$ cat src/rtl/memory_access_stage_pkg.sv
// Shared types for the MEM stage: word/register widths, writeback source,
// memory-access FSM states and the MEM/WB payload.
package memory_access_stage_pkg;

  localparam int unsigned WORD_WIDTH = 32;
  localparam int unsigned ADDR_WIDTH = 5;

  typedef logic [WORD_WIDTH-1:0] word_t;
  typedef logic [ADDR_WIDTH-1:0] reg_addr_t;

  typedef enum logic {
    SRC_ALU = 1'b0,
    SRC_MEM = 1'b1
  } reg_file_data_source_t;

  typedef enum logic [1:0] {
    ST_IDLE  = 2'd0,
    ST_WAIT  = 2'd1,
    ST_FAULT = 2'd2
  } mem_fsm_state_t;

  typedef struct packed {
    logic      valid;
    logic      reg_file_write_en;
    reg_addr_t reg_dest_addr;
    word_t     reg_data;
  } wb_payload_t;

endpackage

$ cat src/rtl/memory_access_stage_if.sv
// Data-memory req/ack bus between the MEM stage (master) and data memory (slave).
interface memory_access_stage_if;
  import memory_access_stage_pkg::*;

  logic  dmem_req;
  logic  dmem_we;
  word_t dmem_addr;
  word_t dmem_wdata;
  logic  dmem_ack;
  word_t dmem_rdata;

  modport master (
    output dmem_req, dmem_we, dmem_addr, dmem_wdata,
    input  dmem_ack, dmem_rdata
  );

  modport slave (
    input  dmem_req, dmem_we, dmem_addr, dmem_wdata,
    output dmem_ack, dmem_rdata
  );

endinterface

$ cat src/rtl/memory_access_stage_wb_reg.sv
// MEM/WB pipeline register; a bubble clears valid and write-enable while the
// rest of the payload is don't-care.
module memory_writeback_register
  import memory_access_stage_pkg::*;
(
  input  logic        clk_i,
  input  logic        reset_n_i,
  input  logic        bubble_i,
  input  wb_payload_t payload_i,
  output wb_payload_t payload_o
);

  wb_payload_t payload_q;

  always_ff @(posedge clk_i or negedge reset_n_i) begin
    if (!reset_n_i) begin
      payload_q <= '0;
    end else begin
      payload_q <= payload_i;
      if (bubble_i) begin
        payload_q.valid             <= 1'b0;
        payload_q.reg_file_write_en <= 1'b0;
      end
    end
  end

  assign payload_o = payload_q;

endmodule

$ cat src/rtl/memory_access_stage.sv
// MEM pipeline stage: issues loads/stores over a req/ack bus, stalls upstream
// while an access is outstanding, and registers the writeback result.
module memory_access_stage
  import memory_access_stage_pkg::*;
#(
  parameter int unsigned TIMEOUT_CYCLES = 64
) (
  input  logic                  clk_i,
  input  logic                  reset_n_i,
  input  logic                  is_valid_i,
  input  logic                  mem_write_en_i,
  input  logic                  reg_file_write_en_i,
  input  reg_file_data_source_t reg_file_data_source_i,
  input  reg_addr_t             reg_dest_addr_i,
  input  word_t                 alu_result_i,
  input  word_t                 reg_2_data_i,
  memory_access_stage_if.master dmem,
  output logic                  mem_stall_o,
  output logic                  mem_fault_o,
  output logic                  wb_valid_o,
  output logic                  wb_reg_file_write_en_o,
  output reg_addr_t             wb_reg_dest_addr_o,
  output word_t                 wb_reg_data_o
);

  localparam int unsigned CNT_WIDTH = $clog2(TIMEOUT_CYCLES + 1);
  localparam logic [CNT_WIDTH-1:0] CNT_LAST = CNT_WIDTH'(TIMEOUT_CYCLES - 1);

  mem_fsm_state_t       state_q, state_d;
  logic [CNT_WIDTH-1:0] cnt_q, cnt_d;

  logic        access;
  logic        req;
  logic        ack;
  logic        timeout;
  logic        stall;
  wb_payload_t wb_d;
  wb_payload_t wb_q;

  // Request/stall decode and FSM next state; ack only counts against a live request.
  always_comb begin
    state_d = state_q;
    cnt_d   = '0;
    wb_d    = '0;

    access  = is_valid_i & (mem_write_en_i | (reg_file_data_source_i == SRC_MEM));
    req     = access & (state_q != ST_FAULT) & reset_n_i;
    ack     = req & dmem.dmem_ack;
    timeout = req & ~ack & (state_q == ST_WAIT) & (cnt_q >= CNT_LAST);
    stall   = req & ~ack & ~timeout;

    unique case (state_q)
      ST_IDLE:  if (stall) state_d = ST_WAIT;
      ST_WAIT: begin
        if (!req || ack) state_d = ST_IDLE;
        else if (timeout) state_d = ST_FAULT;
      end
      ST_FAULT: state_d = ST_FAULT;
      default:  state_d = ST_IDLE;
    endcase

    // Counts every cycle the request has been waiting, including the issue cycle.
    if (state_d == ST_WAIT) cnt_d = cnt_q + CNT_WIDTH'(1);

    wb_d.valid             = is_valid_i;
    wb_d.reg_file_write_en = is_valid_i & reg_file_write_en_i &
                             ~(access & ((state_q == ST_FAULT) | timeout));
    wb_d.reg_dest_addr     = reg_dest_addr_i;
    wb_d.reg_data          = (reg_file_data_source_i == SRC_MEM) ? dmem.dmem_rdata
                                                                 : alu_result_i;
  end

  always_ff @(posedge clk_i or negedge reset_n_i) begin
    if (!reset_n_i) begin
      state_q <= ST_IDLE;
      cnt_q   <= '0;
    end else begin
      state_q <= state_d;
      cnt_q   <= cnt_d;
    end
  end

  memory_writeback_register u_wb_reg (
    .clk_i     (clk_i),
    .reset_n_i (reset_n_i),
    .bubble_i  (stall),
    .payload_i (wb_d),
    .payload_o (wb_q)
  );

  assign dmem.dmem_req   = req;
  assign dmem.dmem_we    = mem_write_en_i;
  assign dmem.dmem_addr  = alu_result_i;
  assign dmem.dmem_wdata = reg_2_data_i;

  assign mem_stall_o            = stall;
  assign mem_fault_o            = (state_q == ST_FAULT);
  assign wb_valid_o             = wb_q.valid;
  assign wb_reg_file_write_en_o = wb_q.reg_file_write_en;
  assign wb_reg_dest_addr_o     = wb_q.reg_dest_addr;
  assign wb_reg_data_o          = wb_q.reg_data;

endmodule
$ cat src/flat_wrapper.sv
// flat-port wrapper written by rule: the top's interface ports become plain ports
module memory_access_stage_flat import memory_access_stage_pkg::*;
#(
  parameter int unsigned TIMEOUT_CYCLES = 64
)
  (clk_i, reset_n_i, is_valid_i, mem_write_en_i, reg_file_write_en_i, reg_file_data_source_i, reg_dest_addr_i, alu_result_i, reg_2_data_i, mem_stall_o, mem_fault_o, wb_valid_o, wb_reg_file_write_en_o, wb_reg_dest_addr_o, wb_reg_data_o, dmem_dmem_req, dmem_dmem_we, dmem_dmem_addr, dmem_dmem_wdata, dmem_dmem_ack, dmem_dmem_rdata);
  memory_access_stage_if dmem_i ();
  input  logic clk_i;
  input  logic reset_n_i;
  input  logic is_valid_i;
  input  logic mem_write_en_i;
  input  logic reg_file_write_en_i;
  input  reg_file_data_source_t reg_file_data_source_i;
  input  reg_addr_t reg_dest_addr_i;
  input  word_t alu_result_i;
  input  word_t reg_2_data_i;
  output logic mem_stall_o;
  output logic mem_fault_o;
  output logic wb_valid_o;
  output logic wb_reg_file_write_en_o;
  output reg_addr_t wb_reg_dest_addr_o;
  output word_t wb_reg_data_o;
  output wire logic [$bits(dmem_i.dmem_req)-1:0] dmem_dmem_req;
  output wire logic [$bits(dmem_i.dmem_we)-1:0] dmem_dmem_we;
  output wire logic [$bits(dmem_i.dmem_addr)-1:0] dmem_dmem_addr;
  output wire logic [$bits(dmem_i.dmem_wdata)-1:0] dmem_dmem_wdata;
  input wire logic [$bits(dmem_i.dmem_ack)-1:0] dmem_dmem_ack;
  input wire logic [$bits(dmem_i.dmem_rdata)-1:0] dmem_dmem_rdata;
  assign dmem_dmem_req = dmem_i.dmem_req;
  assign dmem_dmem_we = dmem_i.dmem_we;
  assign dmem_dmem_addr = dmem_i.dmem_addr;
  assign dmem_dmem_wdata = dmem_i.dmem_wdata;
  assign dmem_i.dmem_ack = dmem_dmem_ack;
  assign dmem_i.dmem_rdata = dmem_dmem_rdata;
  memory_access_stage #(.TIMEOUT_CYCLES(TIMEOUT_CYCLES)) u_core (.clk_i(clk_i), .reset_n_i(reset_n_i), .is_valid_i(is_valid_i), .mem_write_en_i(mem_write_en_i), .reg_file_write_en_i(reg_file_write_en_i), .reg_file_data_source_i(reg_file_data_source_i), .reg_dest_addr_i(reg_dest_addr_i), .alu_result_i(alu_result_i), .reg_2_data_i(reg_2_data_i), .dmem(dmem_i), .mem_stall_o(mem_stall_o), .mem_fault_o(mem_fault_o), .wb_valid_o(wb_valid_o), .wb_reg_file_write_en_o(wb_reg_file_write_en_o), .wb_reg_dest_addr_o(wb_reg_dest_addr_o), .wb_reg_data_o(wb_reg_data_o));
endmodule
$ cat config.mk
export PLATFORM = asap7
export DESIGN_NAME = memory_access_stage_flat
export DESIGN_NICKNAME = d
export VERILOG_FILES = /design/src/rtl/memory_access_stage_pkg.sv /design/src/rtl/memory_access_stage_if.sv /design/src/rtl/memory_access_stage_wb_reg.sv /design/src/rtl/memory_access_stage.sv /design/src/flat_wrapper.sv
export SDC_FILE = /design/constraint.sdc
export NUM_CORES = 1
export LEC_CHECK = 0
export ABC_AREA = 1
export BUFFER_PORTS_ARGS = -buffer_cell BUFx2_ASAP7_75t_R
export CORE_ASPECT_RATIO = 1.25
export CORE_MARGIN = 1.2
export CORE_UTILIZATION = 35
export CORNER = TC
export DETAILED_ROUTE_END_ITERATION = 8
export GPL_ROUTABILITY_DRIVEN = 0
export PLACE_DENSITY = 0.71
export RECOVER_POWER = 100
export SLEW_MARGIN = 20
export SYNTH_ARGS = -nofsm -noshare
export SYNTH_HDL_FRONTEND = slang
export SYNTH_SLANG_ARGS = --single-unit
$ cat constraint.sdc
# times in ps, capacitances in fF
create_clock -name clk_i -period 560 [get_ports clk_i]
set_input_delay 112 -clock clk_i [delete_from_list [all_inputs] [get_ports clk_i]]
set_output_delay 112 -clock clk_i [all_outputs]
set_load 5 [all_outputs]
==> flow_summary.yaml, run 1 <==
drt:
  routedWlPerCell_um: 1.561
  num_vias: 2498
  routed_wl_um: 762
  drt_iter0_drc: 52
  routed_via_density: 5.119
  drc: 0
  ant_nets: 0
  first_pass_iters: 4
sta:
  final_hold_viol_count: 0
  worstMarginPinSlew_ps: 212.4
  setup-tns-final_ps: 0
  clock_skew_ps: 3.662
  layout_min_cycle_time_ps: 416.9
  drv_slew: 0
  setup_violations: 0
  fmax_mhz: 2399
  setup_slack_ps: 143.1
  slew_headroom: 0.3363
  finalCritPeriodShare: 0.7445
  rsz0062_at_grt: "false"
cts:
  clk_latency_ps: 57
  h-tree-depth: 2
  path_clk_slew_ps: 27
  cts_tree: "built"
  cts_sinks: 48
  post-cts-setup-buffer-count: 0
  cts-resized-gates: 0
  hold_buffers: 0
  cts_buffer_depth: 2
  cts_buffers: 5
  clock-root-buffer: "BUFx4"
power:
  p_leak_nw: 29.98
  irDropWorstVdd_mv: 1.002
  power_density_nw_per_um2: 4289
setup_path:
  cp.arrival_ps: 305
  critPathMaxFanout: 33
  startpoint_type: "primary input"
  path_class: "primary input to primary output"
  crit_required_ps: 448
  end_kind: "primary output"
synth:
  synth_cell_types: 21
  synth_comb_area_leader: "buffers and inverters"
  yosys.area.top_type_share: 0.5153
  synthTopCellsByArea: "DFFASRHQNx1, BUFx2, AND2x2"
  synth_flop_cell: "DFFASRHQNx1"
  synth_xor_area_frac: 0.01363
  syn-cell-area_sq_um: 35.31
  yosysSeqAreaShare: 0.5153
  yosysWarnings: 1
  yosys_register_bits: 48
  synth_area_leader_cell: "DFFASRHQNx1"
  post-synth-top-count-cell: "BUFx2"
  syn_area_per_cell_sq_um: 0.1308
  synthAdderAreaFrac: 0
  synth-compound-area-share: 0.1078
  synth_common_cells: "BUFx2, DFFASRHQNx1, INVx1"
  ys_async_sr_fraction: 1.000
  synth_cells: 270
  synthSimpleGateAreaFrac: 0.1478
place:
  dp_hpwl_um: 647.5
  place_ws_ps: 144.0
  io_buffers: 150
global_route:
  grt_use_total: 0.06111
  grt_max_degree: 49
  grt_pass1_wl_um: 1195
  grt_pass1_vias: 2633
  gr-total-overflow: 0
floorplanning:
  row_count: 41
  fp.dieArea_sq_um: 155.2
  coreArea_sq_um: 98.63
  die_h_um: 13.63
  start_util: 0.3580
  io_pins: 215
  dieWidth_um: 11.38
finish:
  diodes: 0
  area_growth_pct: 31.25
  nets: 513
  drive_above_1_share: 0.5148
outcome:
  status: "finished, final reports clean"
worst_hold_path:
  hold_class: "primary input to flop"
flow_run:
  max_cap_violations: 0
## flip-flops by register name, indices dropped and copies added, names as in the netlist
| signal | cells |
|---|---|
| u_core.cnt_q | 7 |
| u_core.u_wb_reg.payload_o | 39 |
| u_core.state_q | 2 |
## final timing paths
check / startpoint / endpoint / slack, ps / depth (start not counted)
worst min register to register: u_core.state_q[1]$_DFF_PN0_ / u_core.u_wb_reg.payload_o[38]$_DFF_PN0_ / 74 / 2
max in group asynchronous: reset_n_i / u_core.u_wb_reg.payload_o[6]$_DFF_PN0_ / 401 / 2
min in group asynchronous: reset_n_i / u_core.u_wb_reg.payload_o[15]$_DFF_PN0_ / 108 / 2
worst max register to register: u_core.state_q[1]$_DFF_PN0_ / u_core.cnt_q[4]$_DFF_PN0_ / 314 / 8
worst min-delay path: reg_dest_addr_i[1] / u_core.u_wb_reg.payload_o[33]$_DFF_PN0_ / 51 / 1
worst max-delay path: reg_file_data_source_i / mem_stall_o / 143 / 8
## placed cells by master (no fill, tap or decap)
cell | Yosys | final
XNOR2x2 | 1 | 1
BUFx2 | 71 | 153
XOR2x2 | 2 | 2
AO21x1 | 33 | 33
BUFx8 | 0 | 1
DFFASRHQNx1 | 48 | 48
NOR2x1 | 5 | 6
OA21x2 | 1 | 1
AND3x1 | 2 | 2
INVx4 | 1 | 2
OAI21x1 | 2 | 2
NOR3x1 | 1 | 1
AND2x2 | 38 | 38
NOR2x2 | 5 | 4
AOI21x1 | 5 | 5
INVx1 | 47 | 49
TIEHIx1 | 1 | 48
NAND3x1 | 1 | 1
INVx2 | 3 | 2
NAND2x1 | 1 | 2
BUFx4 | 0 | 5
## routing by layer
layer | track usage | wire (um) | vias up
M6 | 0.002073 | 1 | 0
M3 | 0.1089 | 308 | 206
M2 | 0.1082 | 236 | 1207
M1 | - | - | 952
M5 | 0.03446 | 72 | 12
M7 | 0 | 0 | -
M4 | 0.05308 | 143 | 121
## critical path, stage by stage
cell and delay [ps]:
BUFx2 56, INVx4 15, AOI21x1 18, NAND2x1 22
NOR2x2 12, INVx1 11, AOI21x1 21, BUFx2 35
## final cells by class
| type | instances | area (sq um) |
|---|---|---|
| Clock buffer | 7 | 0.7582 |
| Clock inverter | 1 | 0.08748 |
| Fill cell | 565 | 52.28 |
| Inverter | 52 | 2.347 |
| Multi-Input combinational cell | 98 | 9.390 |
| Sequential cell | 48 | 18.20 |
| Tap cell | 82 | 2.391 |
| Tie cell | 48 | 2.100 |
| Timing Repair Buffer | 152 | 11.08 |
## report_power, final
part	switching (W)	total (W)	internal (W)
clock	0.0000316	0.0000564	0.0000248
sequential	0.00000192	0.0000831	0.0000811
combinational	0.0000357	0.0000593	0.0000236
total	0.0000692	0.000199	0.000130
## logic make-up after synthesis
family	Yosys count
DFF	48
and+or+nand+nor	54
buffers and inverters	123
xor gates and xnor gates	3
other	1
AOI/OAI and AO/OA	41
## stage by stage
step / hold slack (ps) / utilization / instance area, sq um / power (W) / std cells
2_1_floorplan: 77.28 / - / 37.37 / 0.0001344 / 317
3_3_place_gp: 79.37 / 0.4633 / 45.69 / 0.0001452 / 480
3_5_place_dp: 80.30 / 0.4633 / 45.69 / 0.0001456 / 480
4_1_cts: 49.94 / 0.4718 / 46.54 / 0.0002017 / 488
5_1_grt: 47.48 / 0.4699 / 46.35 / 0.0002068 / 488
6_report: 51.28 / 0.4699 / 46.35 / 0.0001988 / 488
No activity file was read; power rests on OpenSTA's default activity.
==> run 2: changes to the inputs <==
--- a/config.mk
+++ b/config.mk
@@ -5,7 +5,7 @@
 export SDC_FILE = /design/constraint.sdc
 export NUM_CORES = 1
 export LEC_CHECK = 0
-export ABC_AREA = 1
+export ABC_AREA = 0
 export BUFFER_PORTS_ARGS = -buffer_cell BUFx2_ASAP7_75t_R
 export CORE_ASPECT_RATIO = 1.25
 export CORE_MARGIN = 1.2
==> constraint.sdc (replaced) <==
# times in ps, capacitances in fF
create_clock -name clk_i -period 400 [get_ports clk_i]
set_input_delay 80 -clock clk_i [delete_from_list [all_inputs] [get_ports clk_i]]
set_output_delay 80 -clock clk_i [all_outputs]
set_load 5 [all_outputs]
==> run 2 against run 1 <==
Critical path depth shrank 3; register-to-register slack lost 180 ps; count of clock-buffer cells in the layout shrank 2; die area shrank 2.5%; routed wire length shrank 2.6%; cell count shrank 2.0%; critical endpoint unchanged; largest power group unchanged.
==> flow_summary.yaml, run 2 <==
power:
  p_leak_nw: 29.58
  p_comb_frac: 0.298
  power_frac_seq: 0.434
  p_sw_w: 0.00009517
  power_density_nw_per_um2: 5895
  clkPwrFrac: 0.268
  power.internal_w: 0.0001714
  power.total_w: 0.0002666
  irDropWorstVdd_mv: 1.730
  sw_frac_of_total: 0.3570
global_route:
  grt-busiest-layer: "M3"
  grt_pass1_wl_um: 1177
  grt_max_degree: 49
  grt_use_total: 0.06046
  grt_use_m4: 0.04577
  grt_pass1_vias: 2588
  gr-total-overflow: 0
  globalRoutem2Util: 0.1092
  use_m3: 0.1093
cts:
  cts-resized-gates: 0
  cts_tree: "built"
  cts_sinks: 48
  cts_buffer_depth: 2
  clock-root-buffer: "BUFx4"
  h-tree-depth: 2
  cts_buffers: 5
  post-cts-setup-buffer-count: 0
  clk_latency_ps: 58
  hold_buffers: 0
  path_clk_slew_ps: 27
synth:
  yosysWarnings: 1
  yosysSeqAreaShare: 0.5317
  synth-compound-area-share: 0.1082
  synth_common_cells: "BUFx2, DFFASRHQNx1, INVx1"
  ys_async_sr_fraction: 1.000
  synthTopCellsByArea: "DFFASRHQNx1, BUFx2, AND2x2"
  synth_xor_area_frac: 0.009374
  synth_comb_area_leader: "buffers and inverters"
  syn-cell-area_sq_um: 34.22
  post-synth-top-count-cell: "BUFx2"
  synth_cell_types: 18
  yosys_register_bits: 48
  synthAdderAreaFrac: 0
  syn_area_per_cell_sq_um: 0.1306
  synth_cells: 262
  synth_flop_cell: "DFFASRHQNx1"
  synthSimpleGateAreaFrac: 0.1355
  yosys.area.top_type_share: 0.5317
  synth_area_leader_cell: "DFFASRHQNx1"
floorplanning:
  dieWidth_um: 11.24
  die_h_um: 13.45
  fp.dieArea_sq_um: 151.3
  io_pins: 215
  coreArea_sq_um: 94.48
  start_util: 0.3622
  row_count: 40
sta:
  layout_min_cycle_time_ps: 373.4
  setup-tns-final_ps: 0
  setup_violations: 0
  setup_slack_ps: 26.62
  rsz0062_at_grt: "false"
  slew_headroom: 0.3441
  drv_slew: 0
  worstMarginPinSlew_ps: 209.9
  fmax_mhz: 2678
  final_hold_viol_count: 0
  finalCritPeriodShare: 0.9334
  clock_skew_ps: 3.248
setup_path:
  cp.arrival_ps: 293
  startpoint_type: "flop"
  critPathMaxFanout: 5
  crit_required_ps: 320
  end_kind: "primary output"
  path_class: "flop to primary output"
worst_hold_path:
  hold_class: "primary input to flop"
place:
  post-place-cells: 470
  place_ws_ps: 91.78
  io_buffers: 150
  dp_hpwl_um: 626
  dpl-instance-area_sq_um: 44.54
drt:
  routed_wl_um: 742
  routed_via_density: 5.195
  first_pass_iters: 3
  drc: 0
  num_vias: 2483
  routedWlPerCell_um: 1.552
  ant_nets: 0
  drt_iter0_drc: 29
finish:
  final_cells: 478
  largest_register_ffs: 39
  area_growth_pct: 32.17
  diodes: 0
  nets: 505
  drive_above_1_share: 0.5176
  layout_common_cells: "BUFx2, DFFASRHQNx1, TIEHIx1"
  final_common_cell: "BUFx2"
  final_cell_area_sq_um: 45.23
outcome:
  status: "finished, final reports clean"
flow_run:
  max_cap_violations: 0
==> run 2: cell count changes after synthesis, sizes merged, moves of 2 or more <==
| cell | before | now |
|---|---|---|
| AND3 | 2 | 5 |
| AOI21 | 5 | 0 |
| INV | 52 | 47 |
| NOR2 | 10 | 1 |
| OA211 | 0 | 3 |
| OR3 | 0 | 2 |
| OR5 | 0 | 2 |
==> run 2: cells by family (layout without fill, tap and decap cells) <==
kind of cell | after synthesis | count (layout)
AND/OR/NAND/NOR | 52 | 52
AO/OA/AOI/OAI | 40 | 40
other | 1 | 48
buffers and inverters | 119 | 208
flip-flops | 48 | 48
XOR/XNOR | 2 | 2
==> run 2: final cells by class <==
| cell class | instances | area [sq um] |
|---|---|---|
| Clock buffer | 5 | 0.5103 |
| Clock inverter | 3 | 0.2187 |
| Sequential cell | 48 | 18.20 |
| Timing Repair Buffer | 153 | 11.15 |
| Fill cell | 545 | 49.25 |
| Inverter | 47 | 2.056 |
| Tie cell | 48 | 2.100 |
| Tap cell | 80 | 2.333 |
| Multi-Input combinational cell | 94 | 8.661 |
==> run 2: metrics by stage <==
stage | utilization | hold WS [ps]
floorplan | - | 58.84
global placement | 0.4715 | 67.98
detailed placement | 0.4715 | 68.99
CTS | 0.4792 | 18.58
global route | 0.4787 | 16.42
finish | 0.4787 | 20.11
==> run 2: per-layer routing <==
layer	vias to the layer above	wire, um
M7	-	0
M6	0	2
M5	18	78
M4	119	121
M3	199	299
M2	1201	239
M1	946	-
==> run 2: path summary, 6_finish.rpt <==
kind	from	endpoint	slack (ps)	depth (start not counted)
min in group asynchronous	reset_n_i	u_core.u_wb_reg.payload_o[37]$_DFF_PN0_	75	2
worst min-delay path	reg_dest_addr_i[3]	u_core.u_wb_reg.payload_o[35]$_DFF_PN0_	20	1
worst max-delay path	u_core.cnt_q[0]$_DFF_PN0_	mem_stall_o	27	5
max in group asynchronous	reset_n_i	u_core.u_wb_reg.payload_o[29]$_DFF_PN0_	281	2
worst min register to register	u_core.state_q[1]$_DFF_PN0_	u_core.state_q[1]$_DFF_PN0_	68	1
worst max register to register	u_core.cnt_q[0]$_DFF_PN0_	u_core.u_wb_reg.payload_o[37]$_DFF_PN0_	133	4
==> run 2: critical path: stages, from the launching register on <==
cell         delay [ps]
DFFASRHQNx1          78
OR5x1                64
OA21x2               36
OAI21x1              19
INVx1                10
BUFx2                27
==> run 2: power by group through the flow <==
stage	combinational [W]	clock, W	sequential (W)
after floorplan	0.0000655	0	0.000119
after global placement	0.0000798	0	0.000119
after detailed placement	0.0000803	0	0.000119
after CTS	0.0000804	0.0000738	0.000116
after global routing	0.0000831	0.0000780	0.000116
final	0.0000793	0.0000715	0.000116
==> run 3: changes to the inputs <==
--- a/config.mk
+++ b/config.mk
@@ -7,7 +7,7 @@
 export LEC_CHECK = 0
 export ABC_AREA = 0
 export BUFFER_PORTS_ARGS = -buffer_cell BUFx2_ASAP7_75t_R
-export CORE_ASPECT_RATIO = 1.25
+export CORE_ASPECT_RATIO = 1.1
 export CORE_MARGIN = 1.2
 export CORE_UTILIZATION = 35
 export CORNER = TC
==> run 3 against run 2 <==
Die area shrank 0.15%; via count decreased by 1.1%; combinational power is essentially flat; design area shrank 0.55%; core utilization grew 0.33 points; clock skew increased by 2.0 ps; highest routed layer unchanged.
==> flow_summary.yaml, run 3 (synthesized netlist as in run 2, its figures left out) <==
cts:
  h-tree-depth: 2
  path_clk_slew_ps: 42
  post-cts-setup-buffer-count: 0
  cts-resized-gates: 0
  cts_tree: "built"
  hold_buffers: 0
  clock-root-buffer: "BUFx2"
  cts_buffer_depth: 2
  cts_sinks: 48
  clk_latency_ps: 55
  cts_buffers: 5
power:
  p_leak_nw: 29.50
  power_density_nw_per_um2: 5832
  irDropWorstVdd_mv: 1.791
  power.total_w: 0.0002623
setup_path:
  critPathMaxFanout: 5
  cp.arrival_ps: 296
  crit_required_ps: 320
  r2r_cells: 4
  end_kind: "primary output"
  path_class: "flop to primary output"
  startpoint_type: "flop"
sta:
  slew_headroom: 0.3490
  layout_min_cycle_time_ps: 375.9
  clock_skew_ps: 5.287
  setup_violations: 0
  worstMarginPinSlew_ps: 208.3
  drv_slew: 0
  fmax_mhz: 2660
  finalCritPeriodShare: 0.9398
  rsz0062_at_grt: "false"
  final_hold_viol_count: 0
  setup-tns-final_ps: 0
  fin_hold_ws_ps: 16.34
global_route:
  grt_max_degree: 49
  gr-total-overflow: 0
  grt_use_total: 0.06199
  grt_pass1_wl_um: 1209
  grt_pass1_vias: 2624
drt:
  routedWlPerCell_um: 1.628
  drt_iter0_drc: 19
  num_vias: 2455
  first_pass_iters: 4
  routed_via_density: 5.212
  drc: 0
  ant_nets: 0
  routed_wl_um: 767
finish:
  largest_register_ffs: 39
  layout_common_cells: "BUFx2, DFFASRHQNx1, TIEHIx1"
  final_cells: 471
  drive_above_1_share: 0.5164
  area_growth_pct: 31.45
  diodes: 0
  final_common_cell: "BUFx2"
  fill_cells: 534
  nets: 505
floorplanning:
  fp.dieArea_sq_um: 151.0
  die_h_um: 12.77
  row_count: 37
  start_util: 0.3667
  coreArea_sq_um: 93.33
  io_pins: 215
  dieWidth_um: 11.83
worst_hold_path:
  whs_path_depth: 1
  hold_class: "primary input to flop"
place:
  dp_hpwl_um: 658.6
  post-place-cells: 464
  io_buffers: 150
outcome:
  status: "finished, final reports clean"
flow_run:
  max_cap_violations: 0
==> run 3: cell count changes in the layout (fill, tap and decap cells not counted), sizes merged <==
cell	previous run	this run
BUF	158	159
INV	50	48
==> run 3: area by class of cell <==
type | count | area [sq um] | share of cell area
inverter | 47 | 2.056 | 0.04571
sequential | 48 | 18.20 | 0.4045
tie | 48 | 2.100 | 0.04668
multi-input combinational | 94 | 8.661 | 0.1925
clock inverter | 1 | 0.08748 | 0.001945
clock buffer | 6 | 0.5686 | 0.01264
tap | 74 | 2.158 | 0.04797
timing repair buffer | 153 | 11.15 | 0.2480
==> run 3: worst max-delay path, cell delays in order (launching register included) <==
cell	delay, ps
DFFASRHQNx1	82
OR5x1	64
OA21x2	36
OAI21x1	20
INVx1	11
BUFx2	27
==> run 3: path summary, 6_finish.rpt <==
path                                                   from                                      end  slack, ps
max in group asynchronous                         reset_n_i  u_core.u_wb_reg.payload_o[35]$_DFF_PN0_        276
worst max-delay path              u_core.cnt_q[0]$_DFF_PN0_                              mem_stall_o         24
worst min-delay path                     reg_dest_addr_i[1]  u_core.u_wb_reg.payload_o[33]$_DFF_PN0_         16
min in group asynchronous                         reset_n_i  u_core.u_wb_reg.payload_o[38]$_DFF_PN0_         75
worst min register to register  u_core.state_q[1]$_DFF_PN0_              u_core.state_q[1]$_DFF_PN0_         67
worst max register to register    u_core.cnt_q[0]$_DFF_PN0_  u_core.u_wb_reg.payload_o[37]$_DFF_PN0_        137
==> run 3: power by group <==
| group | internal (W) | total (W) | switching (W) |
|---|---|---|---|
| clock | 0.0000246 | 0.0000679 | 0.0000434 |
| combinational | 0.0000321 | 0.0000792 | 0.0000471 |
| sequential | 0.000113 | 0.000115 | 0.00000232 |
| total | 0.000170 | 0.000262 | 0.0000928 |
==> run 3: layer usage <==
layer / track usage / part of all wire / routed length [um]
M2: 0.1131 / 0.31 / 236
M3: 0.1091 / 0.40 / 308
M4: 0.04736 / 0.17 / 130
M5: 0.03971 / 0.12 / 90
M6: 0.002528 / 0.0013 / 1
M7: 0 / 0 / 0
==> run 3: metrics by stage <==
step	util	cell area [sq um]	worst slack, ps
3_5_place_dp	0.4760	44.43	84.38
5_1_grt	0.4820	44.98	9.120
2_1_floorplan	-	36.28	110.7
3_3_place_gp	0.4760	44.43	86.07
4_1_cts	0.4831	45.08	20.75
6_report	0.4820	44.98	24.10
